[src/rtl/seq_multiplier_8_bit.sv]
// rtl/seq_multiplier_8_bit.sv - unsigned 8x8 shift-and-add multiplier sequencing one ripple adder
// The working register drops the spec's constant-zero carry bit: after every shift it is 0.

module full_adder_8_bit (
  input  logic [7:0] a,
  input  logic [7:0] b,
  input  logic       c_in,
  output logic [7:0] sum,
  output logic       c_out
);

  logic [8:0] carry;

  assign carry[0] = c_in;

  genvar i;
  generate
    for (i = 0; i < 8; i++) begin : g_bit
      assign sum[i]     = a[i] ^ b[i] ^ carry[i];
      assign carry[i+1] = (a[i] & b[i]) | (carry[i] & (a[i] ^ b[i]));
    end
  endgenerate

  assign c_out = carry[8];

endmodule

module seq_multiplier_8_bit (
  input  logic        clk,
  input  logic        reset,
  input  logic        start,
  input  logic [7:0]  a,
  input  logic [7:0]  b,
  output logic        busy,
  output logic        done,
  output logic [15:0] product
);

  localparam logic [1:0] ST_IDLE = 2'd0;
  localparam logic [1:0] ST_RUN  = 2'd1;
  localparam logic [1:0] ST_DONE = 2'd2;

  logic [1:0]  state;
  logic [2:0]  cnt;
  logic [7:0]  m_reg;
  logic [15:0] p_reg;

  logic [7:0]  add_b;
  logic [7:0]  sum;
  logic        c_out;
  logic [15:0] p_next;

  // Current multiplier bit selects whether the multiplicand is added into the high half.
  assign add_b = p_reg[0] ? m_reg : 8'h00;

  full_adder_8_bit u_adder (
    .a     (p_reg[15:8]),
    .b     (add_b),
    .c_in  (1'b0),
    .sum   (sum),
    .c_out (c_out)
  );

  // {c_out, sum, lo} shifted right by one; the adder carry lands in bit 15.
  assign p_next = {c_out, sum, p_reg[7:1]};

  always_ff @(posedge clk) begin
    if (reset) begin
      state   <= ST_IDLE;
      cnt     <= 3'd0;
      m_reg   <= 8'h00;
      p_reg   <= 16'h0000;
      busy    <= 1'b0;
      done    <= 1'b0;
      product <= 16'h0000;
    end else begin
      case (state)
        ST_IDLE, ST_DONE: begin
          done <= 1'b0;
          if (start) begin
            m_reg <= a;
            p_reg <= {8'h00, b};
            cnt   <= 3'd0;
            state <= ST_RUN;
            busy  <= 1'b1;
          end else begin
            state <= ST_IDLE;
          end
        end
        ST_RUN: begin
          p_reg <= p_next;
          cnt   <= cnt + 3'd1;
          if (cnt == 3'd7) begin
            product <= p_next;
            state   <= ST_DONE;
            busy    <= 1'b0;
            done    <= 1'b1;
          end
        end
        default: begin
          state <= ST_IDLE;
          busy  <= 1'b0;
          done  <= 1'b0;
        end
      endcase
    end
  end

endmodule

[config.mk]
export PLATFORM = ihp-sg13g2
export DESIGN_NAME = seq_multiplier_8_bit
export DESIGN_NICKNAME = d
export VERILOG_FILES = /design/src/rtl/seq_multiplier_8_bit.sv
export SDC_FILE = /design/constraint.sdc
export NUM_CORES = 1
export LEC_CHECK = 0
export BUFFER_PORTS_ARGS = -buffer_cell sg13g2_buf_2
export CORE_MARGIN = 18
export CORE_UTILIZATION = 40
export CTS_BUF_LIST = sg13g2_buf_16
export CTS_CLUSTER_SIZE = 4
export DETAILED_ROUTE_END_ITERATION = 16
export SYNTH_ARGS = -nofsm -noshare
export SYNTH_HDL_FRONTEND = slang
export SYNTH_SLANG_ARGS = --single-unit
[constraint.sdc]
create_clock -name clk -period 1.3 [get_ports clk]
set_input_delay 0.26 -clock clk [delete_from_list [all_inputs] [get_ports clk]]
set_output_delay 0.26 -clock clk [all_outputs]
set_load 0.02 [all_outputs]
==> results by group, run 1 <==
Timing
  – Finish-stage setup viols: 0
  – Final slew viol count: 0
  – Final Skew: 2.63 ps
  – Slew @ Worst Pin: 417 ps
  – Fin crit period: 1220 ps
  – Max-fanout violation count: 0
  – Final Hold Violating Endpoints: 0
  – Max Clock Freq: 0.817 GHz
  – Relative slew slack: 83.4%
  – Final period util: 94.1%
  – Final TNS setup: 0 ps

Worst setup path
  – Reg2reg setup slack: 80 ps
  – Crit Path Class: flop to flop
  – Worst Path Buf+Inv: 2
  – CP max-delay cell: dfrbpq_2
  – Critical register-to-register path startpoint: p_reg[9]
  – Reg2Reg Depth: 8
  – Worst path cell trace: a22oi_1 > buf_2 > o21ai_1 > a22oi_1 > nor3_2 > buf_8 > nor4_2 > nor4_2
  – Top delay family on crit path: compound AO/OA/AOI/OAI gates
  – CP arrival: 1260 ps
  – Crit path to: product[15]
  – Crit path launch: p_reg[9]
  – Worst path max stage delay: 200 ps
  – Critical Path Sink Type: flop
  – CP Max Fanout: 6
  – Required time worst endpoint: 1340 ps
  – Worst setup SP type: flop
  – R2R Path End: product[15]
  – Crit path depth: 8

Layout
  – Fin util: 51.4%
  – Non-Filler Instances: 417
  – Final Cell Area: 0.00590 mm2
  – Multi-input logic area: 0.00216 mm2
  – Register area: 0.00231 mm2
  – P&R area growth vs syn: 24.2%
  – Filler instances: 696
  – Diode count: 0
  – Share of cells above drive strength 1: 14.9%
  – Nets@finish: 437

Routing
  – Via count: 2,357
  – Number of nets with antenna violations after routing: 0
  – Routed wire length: 8.96 mm
  – Via/cell ratio: 5.65
  – DR pass1 iterations: 4
  – Routed WL per cell: 21.5 um
  – Residual DRC count: 0
  – 1st-iter DRT viols: 140

Power
  – Worst vdd ir: 37.0 mV
  – Pwr dens: 621 mW/mm2
  – Total Power: 3670 uW
  – Leak Pwr: 0.372 uW

Yosys
  – Compound-cell area share of the yosys netlist: 15.0%
  – Largest family of logic cells by synthesized area: simple AND/OR/NAND/NOR gates
  – Mapped Avg Cell Area: 15.4 um2
  – Synth cell types: 32
  – Total of warnings raised by yosys: 1
  – Mapped Cells: 308
  – Xor/xnor cell area share of the yosys netlist: 3.97%
  – Mux share of post-synthesis cell area: 0%
  – Seq/Total Area, Yosys: 48.5%
  – Mapped cell area: 0.00475 mm2
  – Seq cells post-synth: 47
  – Simple-gate portion of the synthesized area: 26.3%

Floorplanning
  – Initial Util: 41.4%
  – # IOs: 37
  – Die area: 0.0210 mm2
  – Core Region: 0.0115 mm2
  – Die X: 145 um
  – Die Span Y: 145 um
  – Row count: 28
  – # Taps: 0

Placement
  – DP Cell Count: 402
  – HPWL Detailed: 6.86 mm
  – Placed inst area: 0.00541 mm2
  – Routability cong.: 0.459
  – Number of port buffers: 36

Job
  – Max-cap violations: 0

Clock tree
  – CTS tree: built
  – Clock root buffer: buf_16
  – Num CTS Buffers: 9
  – H-tree depth: 3
  – Reg clk slew, reported paths: 20 ps
  – Clk sinks: 47
  – Latest clock arrival within the worst-skew pair: 160 ps
  – Hold Buf Count CTS: 0
  – Clock Tree Buf Depth: 2

Global routing
  – Initial antenna violation count: 0
  – Vias in the first global route: 2,396
  – First-pass GRT wire length: 14.5 mm
  – Largest net degree at the start of global routing: 9
  – Overall routing resource usage: 6.06%
  – Grt total ovfl: 0

Outcome
  – Status: complete, no violations

Hold path
  – Worst hold-check path type: input port to flop
[cells by family after synthesis]
kind of cell | after synthesis
other | 1
DFF | 47
and+or+nand+nor | 146
AOI/OAI and AO/OA | 74
xor gates and xnor gates | 13
buffers and inverters | 27
[through the flow]
stage	setup slack [ps]	hold WS (ps)
2_1_floorplan	191	284
3_3_place_gp	71.1	277
3_5_place_dp	47.0	286
4_1_cts	36.6	258
5_1_grt	-24.3	261
6_report	76.6	269
[power by group]
| group | total, uW | internal [uW] | switching [uW] |
|---|---|---|---|
| Clock | 1450 | 1010 | 445 |
| Sequential | 2040 | 2010 | 27.9 |
| Combinational | 179 | 64.2 | 115 |
| Total | 3670 | 3080 | 587 |
[routing by layer]
layer	GRT usage, %	vias up	routed length (um)
Metal5	0	-	19
Metal4	0.0219	3	187
Metal3	9.72	52	3930
Metal2	15.1	1045	4820
Metal1	-	1257	-
[what timing repair did]
item                       in CTS  in global routing
setup endpoints to repair       0                 10
resized for setup               0                  4
setup buffers                   0                  5
[Yosys cell counts]
cell type / instances / area share [%]
nor4_2: 2 / 0.92
nand3b_1: 3 / 0.80
a221oi_1: 5 / 1.5
inv_1: 7 / 0.80
nand4_1: 2 / 0.46
or2_2: 1 / 0.23
a21o_1: 1 / 0.27
or2_1: 1 / 0.19
o21ai_1: 18 / 3.4
tiehi: 1 / 0.15
nand2b_1: 2 / 0.38
or3_1: 3 / 0.80
buf_1: 14 / 2.1
nor2_2: 2 / 0.46
a21oi_1: 44 / 8.4
or4_1: 2 / 0.61
inv_4: 1 / 0.23
nor2b_1: 1 / 0.19
and2_1: 6 / 1.1
buf_8: 4 / 2.0
xor2_1: 4 / 1.2
buf_16: 1 / 0.95
nor2_1: 24 / 3.7
and3_1: 4 / 1.1
a22oi_1: 6 / 1.4
nor3_1: 8 / 1.5
nand3_1: 10 / 1.9
nor3_2: 1 / 0.34
nor4_1: 4 / 0.92
dfrbpq_1: 47 / 48
nand2_1: 70 / 11
xnor2_1: 9 / 2.7
[layout make-up]
| cell class | instances | share of cell area [%] |
|---|---|---|
| Clock inverter | 1 | 0.0922 |
| Clock buffer | 9 | 6.92 |
| Multi-Input combinational cell | 233 | 36.6 |
| Timing Repair Buffer | 72 | 10.6 |
| Inverter | 8 | 0.830 |
| Tie cell | 47 | 5.78 |
| Sequential cell | 47 | 39.1 |
[worst reg2reg max path: cells and delay by family (launching register included)]
kind	cells	stage delay, ps
flip-flops	1	200
AO/OA/AOI/OAI	3	380
buffers and inverters	2	220
AND/OR/NAND/NOR	3	290
[worst min-delay path by stage]
stage / startpoint / cells past startpoint / endpoint / slack (ps)
2_1_floorplan: p_reg[1] / 2 / product[0] / 280
3_3_place_gp: product[11] / 2 / product[11] / 280
3_5_place_dp: product[11] / 2 / product[11] / 290
4_1_cts: a[0] / 3 / m_reg[0] / 260
5_1_grt: a[5] / 3 / m_reg[5] / 260
6_report: a[7] / 3 / m_reg[7] / 270
[placed cells by master, fill, tap and decap left out, types with 10 or more instances in the layout]
master,n
tiehi,47
a21oi_1,44
buf_2,40
nand2_1,70
nand3_1,10
o21ai_1,18
dfrbpq_1,44
buf_1,30
nor2_1,24
No activity file was read; power rests on OpenSTA's default activity.
==> run 2, diff against run 1 <==
==> constraint.sdc (replaced) <==
create_clock -name clk -period 1.3 [get_ports clk]
set_input_delay 0.195 -clock clk [delete_from_list [all_inputs] [get_ports clk]]
set_output_delay 0.195 -clock clk [all_outputs]
set_load 0.02 [all_outputs]
==> run 2 against run 1 <==
  * Clock power barely moved
  * Worst hold slack got worse by 63 ps
  * Routed wire length fell by 1.9%
  * Total power fell by 0.12%
  * Clock skew barely moved
  * Critical endpoint is now product[13]
  * Clock-buffer cell count did not move
  * Die area did not move
  * Flip-flop and latch count did not move
==> results by group, run 2 (same netlist as run 1, synthesis figures left out) <==
Outcome
  – Status: complete, no violations

Routing
  – Routed WL per cell: 21.0 um (-2.4%)
  – Metal3 WL post-DR: 3.94 mm (+0.33%)
  – Routed wire length: 8.79 mm (-1.9%)
  – DR pass1 iterations: 6 (+2)
  – Number of nets with antenna violations after routing: 0 (unchanged)
  – Via/cell ratio: 5.61 (-0.77%)
  – WL Metal4: 236 um (+26%)
  – Via count: 2,350 (-0.30%)
  – Metal2 WL: 4.61 mm (-4.4%)
  – Residual DRC count: 0 (unchanged)
  – 1st-iter DRT viols: 136 (-2.9%)

Timing
  – Max-fanout violation count: 0 (unchanged)
  – Final TNS setup: 0 ps (unchanged)
  – Unrepaired setup endpoints after global routing: true
  – Slew @ Worst Pin: 528 ps (+111 ps)
  – Final period util: 95.0% (+0.91 points)
  – Fin crit period: 1240 ps (+11.8 ps)
  – Finish-stage setup viols: 0 (unchanged)
  – Max Clock Freq: 0.810 GHz (-0.96%)
  – Final Skew: 2.72 ps (+0.0947 ps)
  – Relative slew slack: 78.9% (-4.4 points)
  – Final slew viol count: 0 (unchanged)
  – Final Hold Violating Endpoints: 0 (unchanged)

Layout
  – P&R area growth vs syn: 23.7%
  – Filler instances: 685 (-1.6%)
  – Nets@finish: 439 (+0.46%)
  – Commonest non-fill, non-tap cells in the layout: nand2_1 (70), tiehi (47), dfrbpq_1 (45), a21oi_1 (43), buf_2 (41)
  – Diode count: 0 (unchanged)
  – Commonest non-fill, non-tap cell in the layout: nand2_1
  – Share of cells above drive strength 1: 14.3% (-0.55 points)
  – Non-Filler Instances: 419 (+0.48%)

Global routing
  – Initial antenna violation count: 0 (unchanged)
  – Vias in the first global route: 2,371 (-1.0%)
  – Overall routing resource usage: 5.99% (-0.071 points)
  – First-pass GRT wire length: 14.4 mm (-0.79%)
  – Largest net degree at the start of global routing: 9 (unchanged)
  – Grt total ovfl: 0 (unchanged)

Clock tree
  – Clk sinks: 47 (unchanged)
  – Clock root buffer: buf_16
  – Num CTS Buffers: 9 (unchanged)
  – Hold Buf Count CTS: 0 (unchanged)
  – Reg clk slew, reported paths: 20 ps (about the same)
  – Clock Tree Buf Depth: 2 (unchanged)
  – CTS tree: built
  – Latest clock arrival within the worst-skew pair: 160 ps (about the same)
  – H-tree depth: 3 (unchanged)

Hold path
  – Worst hold-check path type: input port to flop

Floorplanning
  – Die Span Y: 145 um (unchanged)
  – Initial Util: 41.4% (unchanged)
  – Row count: 28 (unchanged)
  – # Taps: 0 (unchanged)
  – Die X: 145 um (unchanged)
  – # IOs: 37 (unchanged)
  – Die area: 0.0210 mm2 (unchanged)
  – Core Region: 0.0115 mm2 (unchanged)

Worst setup path
  – Reg2reg setup slack: 60 ps (about the same)
  – Required time worst endpoint: 1340 ps (about the same)
  – Crit path launch: m_reg[1]
  – Critical register-to-register path startpoint: m_reg[1]
  – Critical Path Sink Type: flop
  – Reg2Reg Depth: 7 (-1)
  – CP Max Fanout: 4 (-2)
  – R2R Path End: product[13]
  – CP arrival: 1280 ps (+20 ps)
  – Crit Path Class: flop to flop
  – Crit path to: product[13]
  – Worst setup SP type: flop

Placement
  – HPWL Detailed: 6.69 mm (-2.5%)
  – Routability cong.: 0.458 (-0.28%)
  – DP Cell Count: 402 (unchanged)
  – Number of port buffers: 36 (unchanged)

Power
  – Worst vdd ir: 7.25 mV (-80%)
  – Pwr dens: 623 mW/mm2 (+0.28%)
  – Leak Pwr: 0.376 uW (+1.1%)

Job
  – Max-cap violations: 0 (unchanged)
run 2: changes by cell type in the layout (fill, tap and decap cells not counted), sizes merged:
cell | previous run | this run
buf | 81 | 83
run 2: worst min-delay path by stage:
| stage | end | startpoint | slack [ps] | depth (start not counted) |
|---|---|---|---|---|
| after floorplan | product[0] | p_reg[1] | 280 | 2 |
| after global placement | product[11] | product[11] | 280 | 2 |
| after detailed placement | product[11] | product[11] | 280 | 2 |
| after CTS | m_reg[4] | a[4] | 200 | 3 |
| after global routing | m_reg[4] | a[4] | 190 | 3 |
| final | m_reg[2] | a[2] | 210 | 3 |
run 2: final cells by class:
type	count	area, um2	share of cell area (%)
Tie cell	47	341	5.80
Sequential cell	47	2310	39.2
Clock buffer	9	408	6.94
Timing Repair Buffer	74	611	10.4
Clock inverter	1	5.44	0.0926
Multi-Input combinational cell	233	2160	36.7
Inverter	8	49.0	0.833
run 2: repair_timing:
action | CTS | global route
resized for setup | 0 | 3
setup endpoints to repair | 0 | 10
setup buffers | 0 | 7
run 2: critical path: stages (launching register included):
cell and delay [ps]:
dfrbpq_1 210, a22oi_1 150, o21ai_1 210, nand2_1 90
a221oi_1 150, buf_2 120, nand4_1 110, nand3_1 70
run 2: per-layer routing:
metal	vias up	track usage, %	part of all wire (%)
Metal5	-	0	0
Metal4	0	0.0876	2.7
Metal3	41	9.26	45
Metal2	1043	15.4	52
Metal1	1266	-	-
run 2: stage by stage:
step                hold slack [ps]  total power, uW  setup slack [ps]  instance area, um2  util [%]
global route                    193             3780             -24.0                5880      51.2
CTS                             196             3690              54.5                5810      50.6
detailed placement              281             2220              55.8                5400      47.0
global placement                279             2220              97.3                5400      47.0
finish                          206             3660              64.8                5880      51.2
floorplan                       284             2160               191                5090         -
run 2: power breakdown:
group	switching (uW)	internal, uW
Sequential	27.2	2010
Combinational	114	59.8
Clock	446	1010
Total	587	3080
==> run 3, diff against run 2 <==
--- a/config.mk
+++ b/config.mk
@@ -6,6 +6,7 @@
 export NUM_CORES = 1
 export LEC_CHECK = 0
 export BUFFER_PORTS_ARGS = -buffer_cell sg13g2_buf_2
+export CORE_ASPECT_RATIO = 0.75
 export CORE_MARGIN = 18
 export CORE_UTILIZATION = 40
 export CTS_BUF_LIST = sg13g2_buf_16
@@ -13,4 +14,5 @@
 export DETAILED_ROUTE_END_ITERATION = 16
 export SYNTH_ARGS = -nofsm -noshare
 export SYNTH_HDL_FRONTEND = slang
+export SYNTH_HIERARCHICAL = 1
 export SYNTH_SLANG_ARGS = --single-unit
==> run 3 against run 2 <==
  * The flow now finishes with violations (negative setup slack)
  * Setup slack got worse by 130 ps
  * Synthesized area increased by 5.2%
  * Cell area increased by 3.1%
  * Total power increased by 2.8%
  * Combinational power increased by 32%
  * Cell count increased by 5.0%
  * Register-to-register slack got worse by 130 ps
  * Largest cell class unchanged
==> results by group, run 3 <==
Global routing
  – Vias in the first global route: 2,546 (+7.4%)
  – Grt total ovfl: 0 (unchanged)
  – Largest net degree at the start of global routing: 9 (unchanged)
  – First-pass GRT wire length: 15.6 mm (+8.4%)
  – Initial antenna violation count: 0 (unchanged)
  – Overall routing resource usage: 6.34% (+0.35 points)

Yosys
  – Commonest register cell after synthesis: dfrbpq_1
  – Most numerous cell in the Yosys netlist: dfrbpq_1
  – Seq/Total Area, Yosys: 46.0% (-2.4 points)
  – Top post-synthesis cells by area: dfrbpq_1 (46%), a21oi_1 (8.3%), o21ai_1 (6.5%)
  – Mapped cell area: 0.00500 mm2 (+5.2%)
  – Mapped Cells: 311 (+0.97%)
  – Seq cells post-synth: 47 (unchanged)
  – Area fraction of the dominant cell type after synthesis: 46.0% (-2.4 points)
  – Mapped Avg Cell Area: 16.1 um2 (+4.2%)
  – Most frequent cells after synthesis: dfrbpq_1 (47), a21oi_1 (46), o21ai_1 (36)
  – Total of warnings raised by yosys: 4 (+3)
  – Cell accounting for the most synthesized area: dfrbpq_1
  – Synth cell types: 31 (-3.1%)

Floorplanning
  – Core Region: 0.0122 mm2 (+5.9%)
  – Initial Util: 41.1% (-0.25 points)
  – Die area: 0.0219 mm2 (+4.3%)
  – Row count: 25 (-11%)
  – Die X: 165 um (+14%)
  – Die Span Y: 133 um (-8.4%)
  – # IOs: 37 (unchanged)
  – # Taps: 0 (unchanged)

Layout
  – Filler instances: 736 (+7.4%)
  – Non-Filler Instances: 440 (+5.0%)
  – Nets@finish: 454 (+3.4%)
  – Register area: 0.00230 mm2 (about the same)
  – Multi-input logic area: 0.00214 mm2 (-0.76%)
  – Diode count: 0 (unchanged)
  – Commonest non-fill, non-tap cell in the layout: buf_1
  – Commonest non-fill, non-tap cells in the layout: buf_1 (48), tiehi (47), a21oi_1 (46), dfrbpq_1 (46), buf_2 (39)
  – P&R area growth vs syn: 21.2%
  – Share of cells above drive strength 1: 12.5% (-1.8 points)

Worst setup path
  – Required time worst endpoint: 1330 ps (about the same)
  – Worst setup SP type: flop
  – Critical Path Sink Type: flop
  – Crit Path Class: flop to flop
  – CP Max Fanout: 7 (+3)
  – CP arrival: 1400 ps (+120 ps)

Placement
  – Routability cong.: 0.484 (+5.9%)
  – Number of port buffers: 36 (unchanged)
  – HPWL Detailed: 7.57 mm (+13%)
  – DP Cell Count: 421 (+4.7%)

Clock tree
  – Clk sinks: 47 (unchanged)
  – Clock Tree Buf Depth: 2 (unchanged)
  – CTS tree: built
  – H-tree depth: 3 (unchanged)
  – Num CTS Buffers: 9 (unchanged)
  – Latest clock arrival within the worst-skew pair: 160 ps (about the same)
  – Reg clk slew, reported paths: 20 ps (about the same)
  – Clock root buffer: buf_16

Power
  – Total Power: 3770 uW (+2.8%)
  – Worst vdd ir: 7.04 mV (-2.8%)
  – Pwr dens: 621 mW/mm2 (-0.28%)
  – Leak Pwr: 0.406 uW (+7.9%)

Timing
  – Final slew viol count: 0 (unchanged)
  – Relative slew slack: 89.7% (+11 points)
  – Max Clock Freq: 0.731 GHz (-9.7%)
  – Unrepaired setup endpoints after global routing: true
  – Final Skew: 2.27 ps (-0.453 ps)
  – Final Hold Violating Endpoints: 0 (unchanged)
  – Crit path setup slack, layout: -68.5 ps (-133 ps)
  – Max-fanout violation count: 0 (unchanged)
  – Slew @ Worst Pin: 258 ps (-269 ps)
  – Fin crit period: 1370 ps (+133 ps)
  – Final period util: 105% (+10 points)
  – Finish-stage setup viols: 7 (+7)

Routing
  – Residual DRC count: 0 (unchanged)
  – Routed WL per cell: 22.2 um (+5.7%)
  – Via count: 2,400 (+2.1%)
  – Number of nets with antenna violations after routing: 0 (unchanged)
  – 1st-iter DRT viols: 106 (-22%)
  – DR pass1 iterations: 4 (-2)
  – Via/cell ratio: 5.45 (-2.7%)
  – Routed wire length: 9.76 mm (+11%)

Hold path
  – Worst hold-check path type: input port to flop

Outcome
  – Status: finished with violations
  – Failing checks: negative setup slack

Job
  – Max-cap violations: 0 (unchanged)
## run 3: per-stage QoR
step           hold WS [ps]  util, %  setup WS, ps  setup TNS, ps  area, um2
6_report                208     49.9         -68.5           -315       6060
5_1_grt                 196     49.9          -203          -1380       6060
4_1_cts                 193     49.7         -92.1           -480       6040
3_5_place_dp            302     45.9         -92.1           -401       5580
3_3_place_gp            297     45.9         -48.9           -195       5580
2_1_floorplan           274        -          2.55              0       5350
## run 3: worst max-delay path: stages, from the launching register on
cell and delay, ps:
dfrbpq_2 200, and2_2 140, nor2_2 40, or4_1 210, a22oi_1 210, a21o_1 130
and3_1 130, nand3_1 80, a21oi_1 90
## run 3: per-layer routing
layer   vias up  global-route usage [%]  routed length, um
Metal1     1298                       -                  -
Metal2     1054                    14.7               5050
Metal3       46                    11.0               4460
Metal4        2                  0.0826                226
Metal5        -                       0                 17
## run 3: worst paths after layout
path / from / end / slack (ps) / cells past startpoint
min: a[6] / m_reg[6] / 210 / 3
max: p_reg[0] / product[13] / -70 / 8
min reg2reg: m_reg[2] / m_reg[2] / 310 / 2
max reg2reg: p_reg[0] / product[13] / -70 / 8
## run 3: cells by family (layout without fill, tap and decap cells)
family	after synthesis	after routing	synth area share, %
xor gates and xnor gates	15	15	4.35
muxes	8	8	2.90
buffers and inverters	41	122	11.0
DFF	47	47	46.0
and+or+nand+nor	111	111	19.3
other	2	50	0.290
AOI/OAI and AO/OA	87	87	16.1
## run 3: what timing repair did
item	CTS	global route
setup endpoints to repair	8	11
hold buffers	0	0
pin swaps	3	3
setup buffers	1	2
resized for setup	3	1
## run 3: report_power, final
group | switching, uW | internal [uW] | total, uW
registers | 28.7 | 2020 | 2050
clock network | 466 | 1020 | 1490
logic | 140 | 89.7 | 230
total | 634 | 3130 | 3770
## run 3: layout make-up
cell class                 instances  share of cell area (%)
tie                               50                    5.99
multi-input combinational        221                    35.3
clock inverter                     7                   0.629
inverter                          19                    1.71
timing repair buffer              87                    11.6
sequential                        47                    38.0
clock buffer                       9                    6.74
